## src/rtl/glitcbus_master.sv

```systemverilog
// GLITCBUS initiator: frames one 16-bit address / 32-bit data transfer per
// request onto the shared byte bus, with one select line per GLITC.
module glitcbus_master #(
    parameter int NUM_GLITC = 4,
    parameter int READ_WAIT = 2,
    localparam int IW = (NUM_GLITC > 1) ? $clog2(NUM_GLITC) : 1
) (
    input  logic                 clk_i,
    input  logic                 rst_i,
    input  logic [IW-1:0]        user_glitc_i,
    input  logic [15:0]          user_addr_i,
    input  logic [31:0]          user_dat_i,
    input  logic                 user_wr_i,
    input  logic                 user_rd_i,
    output logic [31:0]          user_dat_o,
    output logic                 user_ack_o,
    output logic                 user_busy_o,
    output logic [NUM_GLITC-1:0] GSEL_B,
    output logic                 GRDWR_B,
    output logic [7:0]           gad_o,
    output logic                 gad_oe_o,
    input  logic [7:0]           gad_i
);

    typedef enum logic [2:0] {
        IDLE, ADDR_HI, ADDR_LO, WDATA, TURN, RDATA, DONE
    } state_t;

    state_t state, state_n, vis;

    logic [IW-1:0]        idx_q;
    logic [15:0]          addr_q;
    logic [31:0]          wdat_q;
    logic                 rd_q;
    logic [1:0]           byte_q, byte_n;
    logic [2:0]           turn_q, turn_n;
    logic [23:0]          shreg;
    logic                 req, idx_ok, sel_act, oe_n;
    logic [NUM_GLITC-1:0] sel_n;
    logic [7:0]           gad_n;

    assign req    = user_wr_i | user_rd_i;
    assign idx_ok = 32'(idx_q) < 32'(NUM_GLITC);

    always_comb begin
        state_n = state;
        byte_n  = byte_q;
        turn_n  = turn_q;
        unique case (state)
            IDLE: if (req) state_n = ADDR_HI;
            ADDR_HI: state_n = ADDR_LO;
            ADDR_LO: begin
                byte_n  = 2'd0;
                turn_n  = 3'd0;
                state_n = rd_q ? TURN : WDATA;
            end
            WDATA: begin
                byte_n = byte_q + 2'd1;
                if (byte_q == 2'd3) state_n = DONE;
            end
            TURN: begin
                turn_n = turn_q + 3'd1;
                if (turn_q == 3'(READ_WAIT - 1)) begin
                    byte_n  = 2'd0;
                    state_n = RDATA;
                end
            end
            RDATA: begin
                byte_n = byte_q + 2'd1;
                if (byte_q == 2'd3) state_n = DONE;
            end
            DONE: state_n = IDLE;
            default: state_n = IDLE;
        endcase
    end

    // Bus pins are a registered decode of the current state, so every pin
    // lags the FSM by one cycle; capture logic follows that lag via vis.
    always_comb begin
        sel_act = state inside {ADDR_HI, ADDR_LO, WDATA, TURN, RDATA};
        oe_n    = state inside {ADDR_HI, ADDR_LO, WDATA};
        sel_n   = '1;
        for (int i = 0; i < NUM_GLITC; i++) begin
            if (sel_act && 32'(idx_q) == 32'(i)) sel_n[i] = 1'b0;
        end
        gad_n = 8'h00;
        unique case (state)
            ADDR_HI: gad_n = addr_q[15:8];
            ADDR_LO: gad_n = addr_q[7:0];
            WDATA: begin
                unique case (byte_q)
                    2'd0: gad_n = wdat_q[31:24];
                    2'd1: gad_n = wdat_q[23:16];
                    2'd2: gad_n = wdat_q[15:8];
                    2'd3: gad_n = wdat_q[7:0];
                    default: gad_n = 8'h00;
                endcase
            end
            default: gad_n = 8'h00;
        endcase
    end

    always_ff @(posedge clk_i or posedge rst_i) begin
        if (rst_i) begin
            state       <= IDLE;
            vis         <= IDLE;
            idx_q       <= '0;
            addr_q      <= 16'h0000;
            wdat_q      <= 32'h0000_0000;
            rd_q        <= 1'b0;
            byte_q      <= 2'd0;
            turn_q      <= 3'd0;
            shreg       <= 24'h00_0000;
            user_dat_o  <= 32'h0000_0000;
            user_ack_o  <= 1'b0;
            user_busy_o <= 1'b0;
            GSEL_B      <= '1;
            GRDWR_B     <= 1'b1;
            gad_o       <= 8'h00;
            gad_oe_o    <= 1'b0;
        end else begin
            state  <= state_n;
            vis    <= state;
            byte_q <= byte_n;
            turn_q <= turn_n;
            if (state == IDLE && req) begin
                idx_q  <= user_glitc_i;
                addr_q <= user_addr_i;
                wdat_q <= user_dat_i;
                rd_q   <= ~user_wr_i;
            end
            if (vis == RDATA) shreg <= {shreg[15:0], gad_i};
            // Unselected GLITCs leave GAD floating, so their reads return zero.
            if (vis == RDATA && state == DONE)
                user_dat_o <= idx_ok ? {shreg, gad_i} : 32'h0000_0000;
            user_ack_o  <= (state == DONE);
            user_busy_o <= (state_n != IDLE);
            GSEL_B      <= sel_n;
            GRDWR_B     <= sel_act ? rd_q : 1'b1;
            gad_o       <= gad_n;
            gad_oe_o    <= oe_n;
        end
    end

endmodule

```

## config.mk

```make
export PLATFORM = ihp-sg13g2
export DESIGN_NAME = glitcbus_master
export DESIGN_NICKNAME = d
export VERILOG_FILES = /design/src/rtl/glitcbus_master.sv
export SDC_FILE = /design/constraint.sdc
export NUM_CORES = 1
export LEC_CHECK = 0
export BUFFER_PORTS_ARGS = -buffer_cell sg13g2_buf_2
export CAP_MARGIN = 20
export CORE_MARGIN = 20
export CORE_UTILIZATION = 48
export DETAILED_ROUTE_END_ITERATION = 16
export PLACE_DENSITY = 0.72
export RECOVER_POWER = 50
export SYNTH_ARGS = -nofsm -noshare
export SYNTH_HDL_FRONTEND = slang
export SYNTH_SLANG_ARGS = --single-unit
```

## constraint.sdc

```tcl
create_clock -name clk_i -period 7.8 [get_ports clk_i]
set_input_delay 0.78 -clock clk_i [delete_from_list [all_inputs] [get_ports clk_i]]
set_output_delay 0.78 -clock clk_i [all_outputs]
set_load 0.03 [all_outputs]
```

==> out/qor.yml, run 1 <==
crit_path_end_kind: "async pin"
drv_cap: 0
grt_pass1_wl_um: 27600
power_uw: 2800
syn_inst: 399
clk_latency_ps: 360
cts_setup_buffers: 0
drtIter0Drc: 150
drv_fanout: 1
cts_htree_levels: 5
peakVddDrop_v: 0.00333
slowest_stage: "buf_1"
io_buffers: 109
cts_hold_buf: 0
remaining_drc_errors: 0
n_tap_cell: 0
gr-usage-all-layers_pct: 7.02
yosysTopAreaCellShare_pct: 63.4
ys_seq_area_share_pct: 63.4
cts_buffers: 49
startpoint_type: "input port"
critPathBufInv: 7
dieArea_um2: 34900
crit_fanout: 8
synth_seq_cells: 134
setup_tns_ps: 0
cts_num_sinks: 134
antenna_found_initial: 0
arrival_ps: 1990
layoutNonFillerInstCount: 588
power_per_cell_area_nw_per_um2: 220
drive_above_1_share_pct: 26.7
crit_family: "buffers and inverters"
firstDrtPassIters: 4
start_util_pct: 49.2
dpl.hpwl_um: 13200
required_ps: 7990
slew_viol_final: 0
core_area_um2: 21000
num_antenna_cells: 0
grt_setup_unrepaired: "false"
dieHeight_um: 187
io_pins: 110
clk_path_buf_depth: 3
period_minus_slack_ps: 1800
p_leak_uw: 0.635
yosys.area.top_type: "dfrbpq_1"
setup_violations: 0
postLayoutCellArea_um2: 12700
worstPathCellList: "buf_2 > inv_1 > buf_1 > buf_1 > buf_1 > buf_1 > buf_1"
cts_resized: 0
gp_congestion: 0.557
fin_skew_ps: 7.78
synth.cell_area_um2: 10300
tightestPinTransition_ps: 319
place_inst: 533
gr-total-overflow: 0
slew_headroom_pct: 87.3
finalWirelength_um: 17600
synthesis.nets: 461
cp_common_cell: "buf_1"
layout_commonest_cell: "dfrbpq_1"
violations: "max-fanout violations"
synth_area_leaders: "dfrbpq_1, mux2_1, a221oi_1"
min_period_over_period_pct: 23.0
num_rows: 38
synth_cell_types: 26
status: "complete, but fails checks"
final_antenna_net_count: 0
cts_tree: "built"
vias: 3502
die_w_um: 187
vias_per_cell: 5.96
grt_max_degree: 17
syn_avg_cell_area_um2: 25.9
grt_pass1_vias: 3952
worstSetupPathType: "input port to async pin"
area_growth_pct: 23.0
clk_pin_slew_worst_paths_ps: 20
wl_per_cell_um: 29.9
hold_class: "flop to flop"
nets: 646
final_cell_mix: "dfrbpq_1, mux2_1, buf_2"
hold_viol_final: 0
root_buffer: "buf_8"
yosys_warnings: 1
fmax_ghz: 0.557
crit_path_max_incr_delay_ps: 230
place_area_um2: 11200
==> layer usage <==
metal   wire length (um)  track usage, %  part of all wire, %
Metal2              9740            17.8                   55
Metal4               341               0                  1.9
Metal5                 0               0                    0
Metal3              7520            11.0                   43
==> worst reg2reg max path: cells and delay by family, from the launching register on <==
family | cells | stage delay [ps]
buffers and inverters | 3 | 590
flip-flops | 1 | 230
multiplexers | 1 | 210
AND/OR/NAND/NOR | 3 | 490
==> state kept, by name (all words and copies together) (netlist names) <==
register / count
user_dat_o: 32
wdat_q: 32
shreg: 24
addr_q: 16
gad_o: 8
GSEL_B: 4
state: 3
turn_q: 3
vis: 3
byte_q: 2
idx_q: 2
GRDWR_B: 1
gad_oe_o: 1
rd_q: 1
user_ack_o: 1
user_busy_o: 1
==> worst paths after layout <==
| check | start | slack [ps] | cells past startpoint | end |
|---|---|---|---|---|
| setup / recovery | rst_i | 6010 | 7 | addr_q[9] |
| hold / removal | idx_q[1] | 300 | 1 | GSEL_B[0] |
| setup reg to reg | state[2] | 6160 | 7 | user_dat_o[1] |
| hold reg to reg | idx_q[1] | 300 | 1 | GSEL_B[0] |
| max in group clk_i | user_wr_i | 6030 | 7 | wdat_q[28] |
| min in group asynchronous | rst_i | 660 | 2 | user_dat_o[30] |
==> cells by family (layout without fill, tap and decap cells) <==
family / Yosys count / count (layout) / share of synthesized area (%)
compound gates: 43 / 43 / 4.65
xor+xnor: 1 / 1 / 0.140
buf+inv: 45 / 234 / 5.86
flops: 134 / 134 / 63.4
mux: 121 / 121 / 21.2
simple gates: 55 / 55 / 4.72
==> stage by stage <==
stage	hold slack, ps	setup WS (ps)	util [%]
CTS	300	5990	60.6
floorplan	195	4520	-
detailed placement	291	5610	53.3
finish	298	6010	60.5
global placement	278	5700	53.3
global route	313	5890	60.5
==> final cells by class <==
| cell class | count | area, um^2 |
|---|---|---|
| inverter | 16 | 87.1 |
| clock buffer | 49 | 1500 |
| clock inverter | 6 | 32.7 |
| sequential | 134 | 6560 |
| timing repair buffer | 163 | 1380 |
| multi-input combinational | 220 | 3160 |
| fill | 974 | 8300 |
==> power breakdown <==
part | switching (uW) | internal [uW]
clock network | 246 | 609
registers | 101 | 1310
logic | 249 | 278
==> Yosys cell counts <==
cell type and instances:
or3_1 1, a21o_1 3, nor3_1 9, nor3_2 1, a221oi_1 14, nand3b_1 1
buf_16 4, xnor2_1 1, buf_4 3, nand2b_1 14, nor2b_2 2, nor2_1 4
o21ai_1 12, nor2_2 1, nand4_1 1, mux2_1 121, a21oi_1 12, and2_2 1
a22oi_1 2, buf_2 11, buf_1 4, buf_8 7, dfrbpq_1 134, inv_1 16
nand3_1 3, nand2_1 17
Note: power is estimated with default switching activity, not from simulation.
==> inputs of run 2 (changes only) <==
--- a/config.mk
+++ b/config.mk
@@ -5,6 +5,7 @@
 export SDC_FILE = /design/constraint.sdc
 export NUM_CORES = 1
 export LEC_CHECK = 0
+export ABC_AREA = 1
 export BUFFER_PORTS_ARGS = -buffer_cell sg13g2_buf_2
 export CAP_MARGIN = 20
 export CORE_MARGIN = 20
==> constraint.sdc (replaced) <==
create_clock -name clk_i -period 1.73 [get_ports clk_i]
set_input_delay 0.173 -clock clk_i [delete_from_list [all_inputs] [get_ports clk_i]]
set_output_delay 0.173 -clock clk_i [all_outputs]
set_load 0.03 [all_outputs]
==> out/qor.yml, run 2 <==
io_buffers: 109
fin_skew_ps: 10.8
core_area_um2: 21000
cts_num_sinks: 134
syn_inst: 523
synthesis.nets: 585
gp_congestion: 0.554
synth.cell_area_um2: 10300
clk_latency_ps: 370
cts_setup_buffers: 0
yosys_warnings: 1
final_cell_mix: "dfrbpq_1, buf_2, nand2_1"
setup_tns_ps: 0
grt_max_degree: 17
synth_most_common_cell: "dfrbpq_1"
worstHoldStart: "user_dat_i[19]"
drt-metal2-wl_um: 11200
clk_pin_slew_worst_paths_ps: 30
wl_per_cell_um: 25.7
fmax_ghz: 0.734
layout_commonest_cell: "dfrbpq_1"
cts_buffers: 49
num_rows: 38
grt_pass1_vias: 4559
worstSetupPathType: "flop to flop"
yosys.area.top_type: "dfrbpq_1"
dieHeight_um: 186
r2r_slack_ps: 370
vias_per_cell: 5.61
place_inst: 667
start_util_pct: 49.1
hold_class: "input port to flop"
antenna_found_initial: 0
power_per_cell_area_nw_per_um2: 920
ys_seq_area_share_pct: 63.8
die_w_um: 186
cts_htree_levels: 5
grt_pass1_wl_um: 30900
wl_metal4_um: 564
hold_viol_final: 0
ys_top_cells_by_count: "dfrbpq_1, nand2_1, o21ai_1"
n_tap_cell: 0
gr-usage-all-layers_pct: 7.88
cts_tree: "built"
dpl.hpwl_um: 14100
status: "complete, but fails checks"
root_buffer: "buf_8"
nets: 831
dieArea_um2: 34700
layoutNonFillerInstCount: 773
drv_fanout: 1
finalWirelength_um: 19900
crit_start: "state[2]"
gr-total-overflow: 0
grt_setup_unrepaired: "false"
ys.flop_type: "dfrbpq_1"
holdWs_ps: 16.5
syn_avg_cell_area_um2: 19.7
arrival_ps: 1590
postLayoutCellArea_um2: 13600
peakVddDrop_v: 0.00833
drtIter0Drc: 200
slew_headroom_pct: 88.2
metal3_length_um: 8080
tightestPinTransition_ps: 297
firstDrtPassIters: 4
vias: 4340
num_antenna_cells: 0
period_minus_slack_ps: 1360
area_growth_pct: 32.1
drv_cap: 0
synth_area_leaders: "dfrbpq_1, nand2_1, mux2_1"
yosysTopAreaCellShare_pct: 63.8
drive_above_1_share_pct: 21.1
remaining_drc_errors: 0
required_ps: 1960
r2r-start: "state[2]"
min_period_over_period_pct: 78.8
io_pins: 110
crit_fanout: 8
slew_viol_final: 0
final_antenna_net_count: 0
synth_cell_types: 25
startpoint_type: "flop"
setup_violations: 0
place_area_um2: 11300
crit_path_end_kind: "flop"
violations: "max-fanout violations"
clk_path_buf_depth: 3
p_leak_uw: 0.589
top_regs: "user_dat_o (32), wdat_q (32), shreg (24)"
synth_seq_cells: 134
-- run 2: cell types whose count changed in the layout (fill, tap and decap cells not counted), moves of 9 or more --
| cell | before | now |
|---|---|---|
| buf_1 | 56 | 67 |
| mux2_1 | 121 | 37 |
| a221oi_1 | 14 | 0 |
| nand2_1 | 17 | 99 |
| nor2_1 | 5 | 38 |
| a22oi_1 | 2 | 11 |
| nand2b_1 | 14 | 3 |
| inv_1 | 22 | 66 |
| o21ai_1 | 12 | 62 |
| a21oi_1 | 12 | 30 |
| dlygate4sd3_1 | 0 | 51 |
-- run 2: timing repair --
item,CTS,global route
resized for setup,0,0
hold buffers,50,1
hold endpoints to repair,57,1
-- run 2: final timing paths --
kind,end,cells past startpoint
worst max-delay path,user_dat_o[6],7
worst min-delay path,wdat_q[19],2
worst max register to register,user_dat_o[6],7
worst min register to register,GSEL_B[0],1
max in group asynchronous,wdat_q[1],5
min in group asynchronous,user_dat_o[15],2
-- run 2: cell families (layout without fill, tap and decap cells) --
kind of cell              count (synthesis)  in the layout  synth area share (%)
and+or+nand+nor                         161            161                  12.3
AOI/OAI and AO/OA                       103            103                  9.27
buffers and inverters                    87            337                  7.92
DFF                                     134            134                  63.8
muxes                                    37             37                  6.53
xor gates and xnor gates                  1              1                 0.141
-- run 2: area by class of cell --
class | instances | area (um^2)
Sequential cell | 134 | 6560
Multi-Input combinational cell | 302 | 2880
Inverter | 64 | 370
Timing Repair Buffer | 218 | 2230
Fill cell | 940 | 7380
Clock inverter | 6 | 32.7
Clock buffer | 49 | 1500
-- run 2: report_power, final --
part           internal, uW  switching [uW]
clock                  2750            1100
combinational          1040            1350
sequential             5850             406
-- run 2: through the flow --
stage / power, uW / setup slack [ps] / util [%]
after floorplan: 8000 / 178 / -
after global placement: 8530 / 530 / 53.7
after detailed placement: 8620 / 447 / 53.7
after CTS: 12600 / 444 / 64.9
after global routing: 13000 / 238 / 64.8
final: 12500 / 367 / 64.8
-- run 2: per-layer routing --
layer	share of wire, %	vias to the layer above	global-route usage [%]
Metal3	41	106	11.6
Metal5	0.050	-	0
Metal4	2.8	4	0.0392
Metal2	56	1922	21.0
Metal1	-	2308	-
-- run 2: worst max-delay path, cell delays in order (launching register included) --
cell and delay, ps:
dfrbpq_1 220, buf_1 190, inv_4 50, nor3_1 170, nand2_2 170, buf_1 160
buf_1 160, o21ai_1 110
==> inputs of run 3 (changes only) <==
--- a/config.mk
+++ b/config.mk
@@ -5,13 +5,13 @@
 export SDC_FILE = /design/constraint.sdc
 export NUM_CORES = 1
 export LEC_CHECK = 0
-export ABC_AREA = 1
+export ABC_AREA = 0
 export BUFFER_PORTS_ARGS = -buffer_cell sg13g2_buf_2
 export CAP_MARGIN = 20
 export CORE_MARGIN = 20
 export CORE_UTILIZATION = 48
 export DETAILED_ROUTE_END_ITERATION = 16
-export PLACE_DENSITY = 0.72
+export PLACE_DENSITY = 0.75
 export RECOVER_POWER = 50
 export SYNTH_ARGS = -nofsm -noshare
 export SYNTH_HDL_FRONTEND = slang
==> constraint.sdc (replaced) <==
create_clock -name clk_i -period 1.2 [get_ports clk_i]
set_input_delay 0.12 -clock clk_i [delete_from_list [all_inputs] [get_ports clk_i]]
set_output_delay 0.12 -clock clk_i [all_outputs]
set_load 0.03 [all_outputs]
==> out/qor.yml, run 3 (synthesis gave the netlist of run 1 again) <==
crit_path_max_incr_delay_ps: 210
rr_worst_depth: 6
peakVddDrop_v: 0.0108
drtIter0Drc: 154
gr-total-overflow: 0
violations: "max-fanout violations"
num_rows: 38
period_minus_slack_ps: 1120
tightestPinTransition_ps: 249
cts_tree: "built"
dieArea_um2: 34900
dieHeight_um: 187
place_inst: 541
worstPathCellList: "buf_2 > inv_1 > buf_2 > buf_1 > a221oi_1 > a221oi_1"
drive_above_1_share_pct: 24.3
final_cell_mix: "dfrbpq_1, mux2_1, buf_2"
clk_path_buf_depth: 3
hold_viol_final: 0
root_buffer: "buf_8"
r2r-start: "state[1]"
grt_pass1_vias: 4161
drv_cap: 0
clk_latency_ps: 360
worstHoldPathCells: 3
num_antenna_cells: 0
worstHoldStart: "user_wr_i"
cts_num_sinks: 134
firstDrtPassIters: 4
io_pins: 110
n_tap_cell: 0
worstSetupPathType: "flop to flop"
drv_fanout: 1
wl_per_cell_um: 30.8
setup_violations: 0
fmax_ghz: 0.893
arrival_ps: 1340
crit_fanout: 8
startpoint_type: "flop"
p_leak_uw: 0.594
fin_skew_ps: 8.40
grt_pass1_wl_um: 30900
slowest_stage: "dfrbpq_1"
dpl.hpwl_um: 13500
status: "complete, but fails checks"
setup_tns_ps: 0
crit_path_end_kind: "flop"
slew_headroom_pct: 90.1
setup_slack_ps: 79.9
antenna_found_initial: 0
layout_commonest_cell: "dfrbpq_1"
nets: 717
fillCellCount: 862
hold_class: "input port to flop"
top_regs: "user_dat_o (32), wdat_q (32), shreg (24)"
grt_max_degree: 17
holdWs_ps: 273
crit_start: "state[1]"
power_uw: 18500
final_antenna_net_count: 0
vias: 3904
pre_cts_ws_ps: 25.5
area_growth_pct: 34.3
slew_viol_final: 0
io_buffers: 109
clk_pin_slew_worst_paths_ps: 20
gr-usage-all-layers_pct: 7.95
remaining_drc_errors: 0
min_period_over_period_pct: 93.3
die_w_um: 187
grt_setup_unrepaired: "false"
r2r_slack_ps: 80
core_area_um2: 21000
start_util_pct: 49.2
required_ps: 1420
cp-endpoint: "gad_o[1]"
cts_htree_levels: 5
finalWirelength_um: 20300
r2r_end: "gad_o[1]"
layoutNonFillerInstCount: 659
power_per_cell_area_nw_per_um2: 1330
gp_congestion: 0.548
vias_per_cell: 5.92
cts_buffers: 49
run 3: cell count changes in the layout (fill, tap and decap cells not counted), sizes merged, moves of 10 or more:
cell         before  now
nand2           103   17
mux2             37  121
o21ai            62   12
inv              70   22
nor2             42    5
a21oi            30   12
a221oi            0   14
nand2b            3   14
dlygate4sd3      51   61
run 3: what timing repair did:
item	in CTS	in global routing
setup endpoints to repair	0	24
hold buffers	61	0
resized for setup	0	2
endpoints found under the hold margin	69	0
setup buffers	0	2
run 3: worst min path at each step:
stage | slack, ps | to
after floorplan | 200 | vis[1]
after global placement | 270 | rd_q
after detailed placement | 280 | rd_q
after CTS | 260 | rd_q
after global routing | 260 | rd_q
final | 270 | rd_q
run 3: cell type report:
| type | count | area, um^2 | area share (%) |
|---|---|---|---|
| repair buffers | 234 | 2540 | 18.3 |
| clock buffers | 49 | 1500 | 10.8 |
| multi-input cells | 220 | 3180 | 22.8 |
| clock inverters | 6 | 32.7 | 0.235 |
| flip-flops and latches | 134 | 6560 | 47.2 |
| inverters | 16 | 87.1 | 0.626 |
run 3: metrics by stage:
| step | util (%) | area, um^2 |
|---|---|---|
| floorplan | - | 10400 |
| global placement | 54.2 | 11400 |
| detailed placement | 54.2 | 11400 |
| CTS | 66.3 | 13900 |
| global route | 66.1 | 13900 |
| finish | 66.1 | 13900 |
run 3: power by group:
group,internal [uW],switching (uW)
sequential,8530,711
clock,3960,1590
combinational,1960,1720
run 3: routing by layer:
layer   GRT usage (%)  wire length (um)  vias to the layer above
Metal5              0                 1                        -
Metal3           11.8              8290                       79
Metal4              0               464                        2
Metal1              -                 -                     2038
Metal2           21.1             11500                     1785
run 3: worst max-delay path, delay by kind of cell (launching register included):
family | cells | cell delay [ps]
AOI/OAI and AO/OA | 2 | 330
DFF | 1 | 210
buffers and inverters | 4 | 440
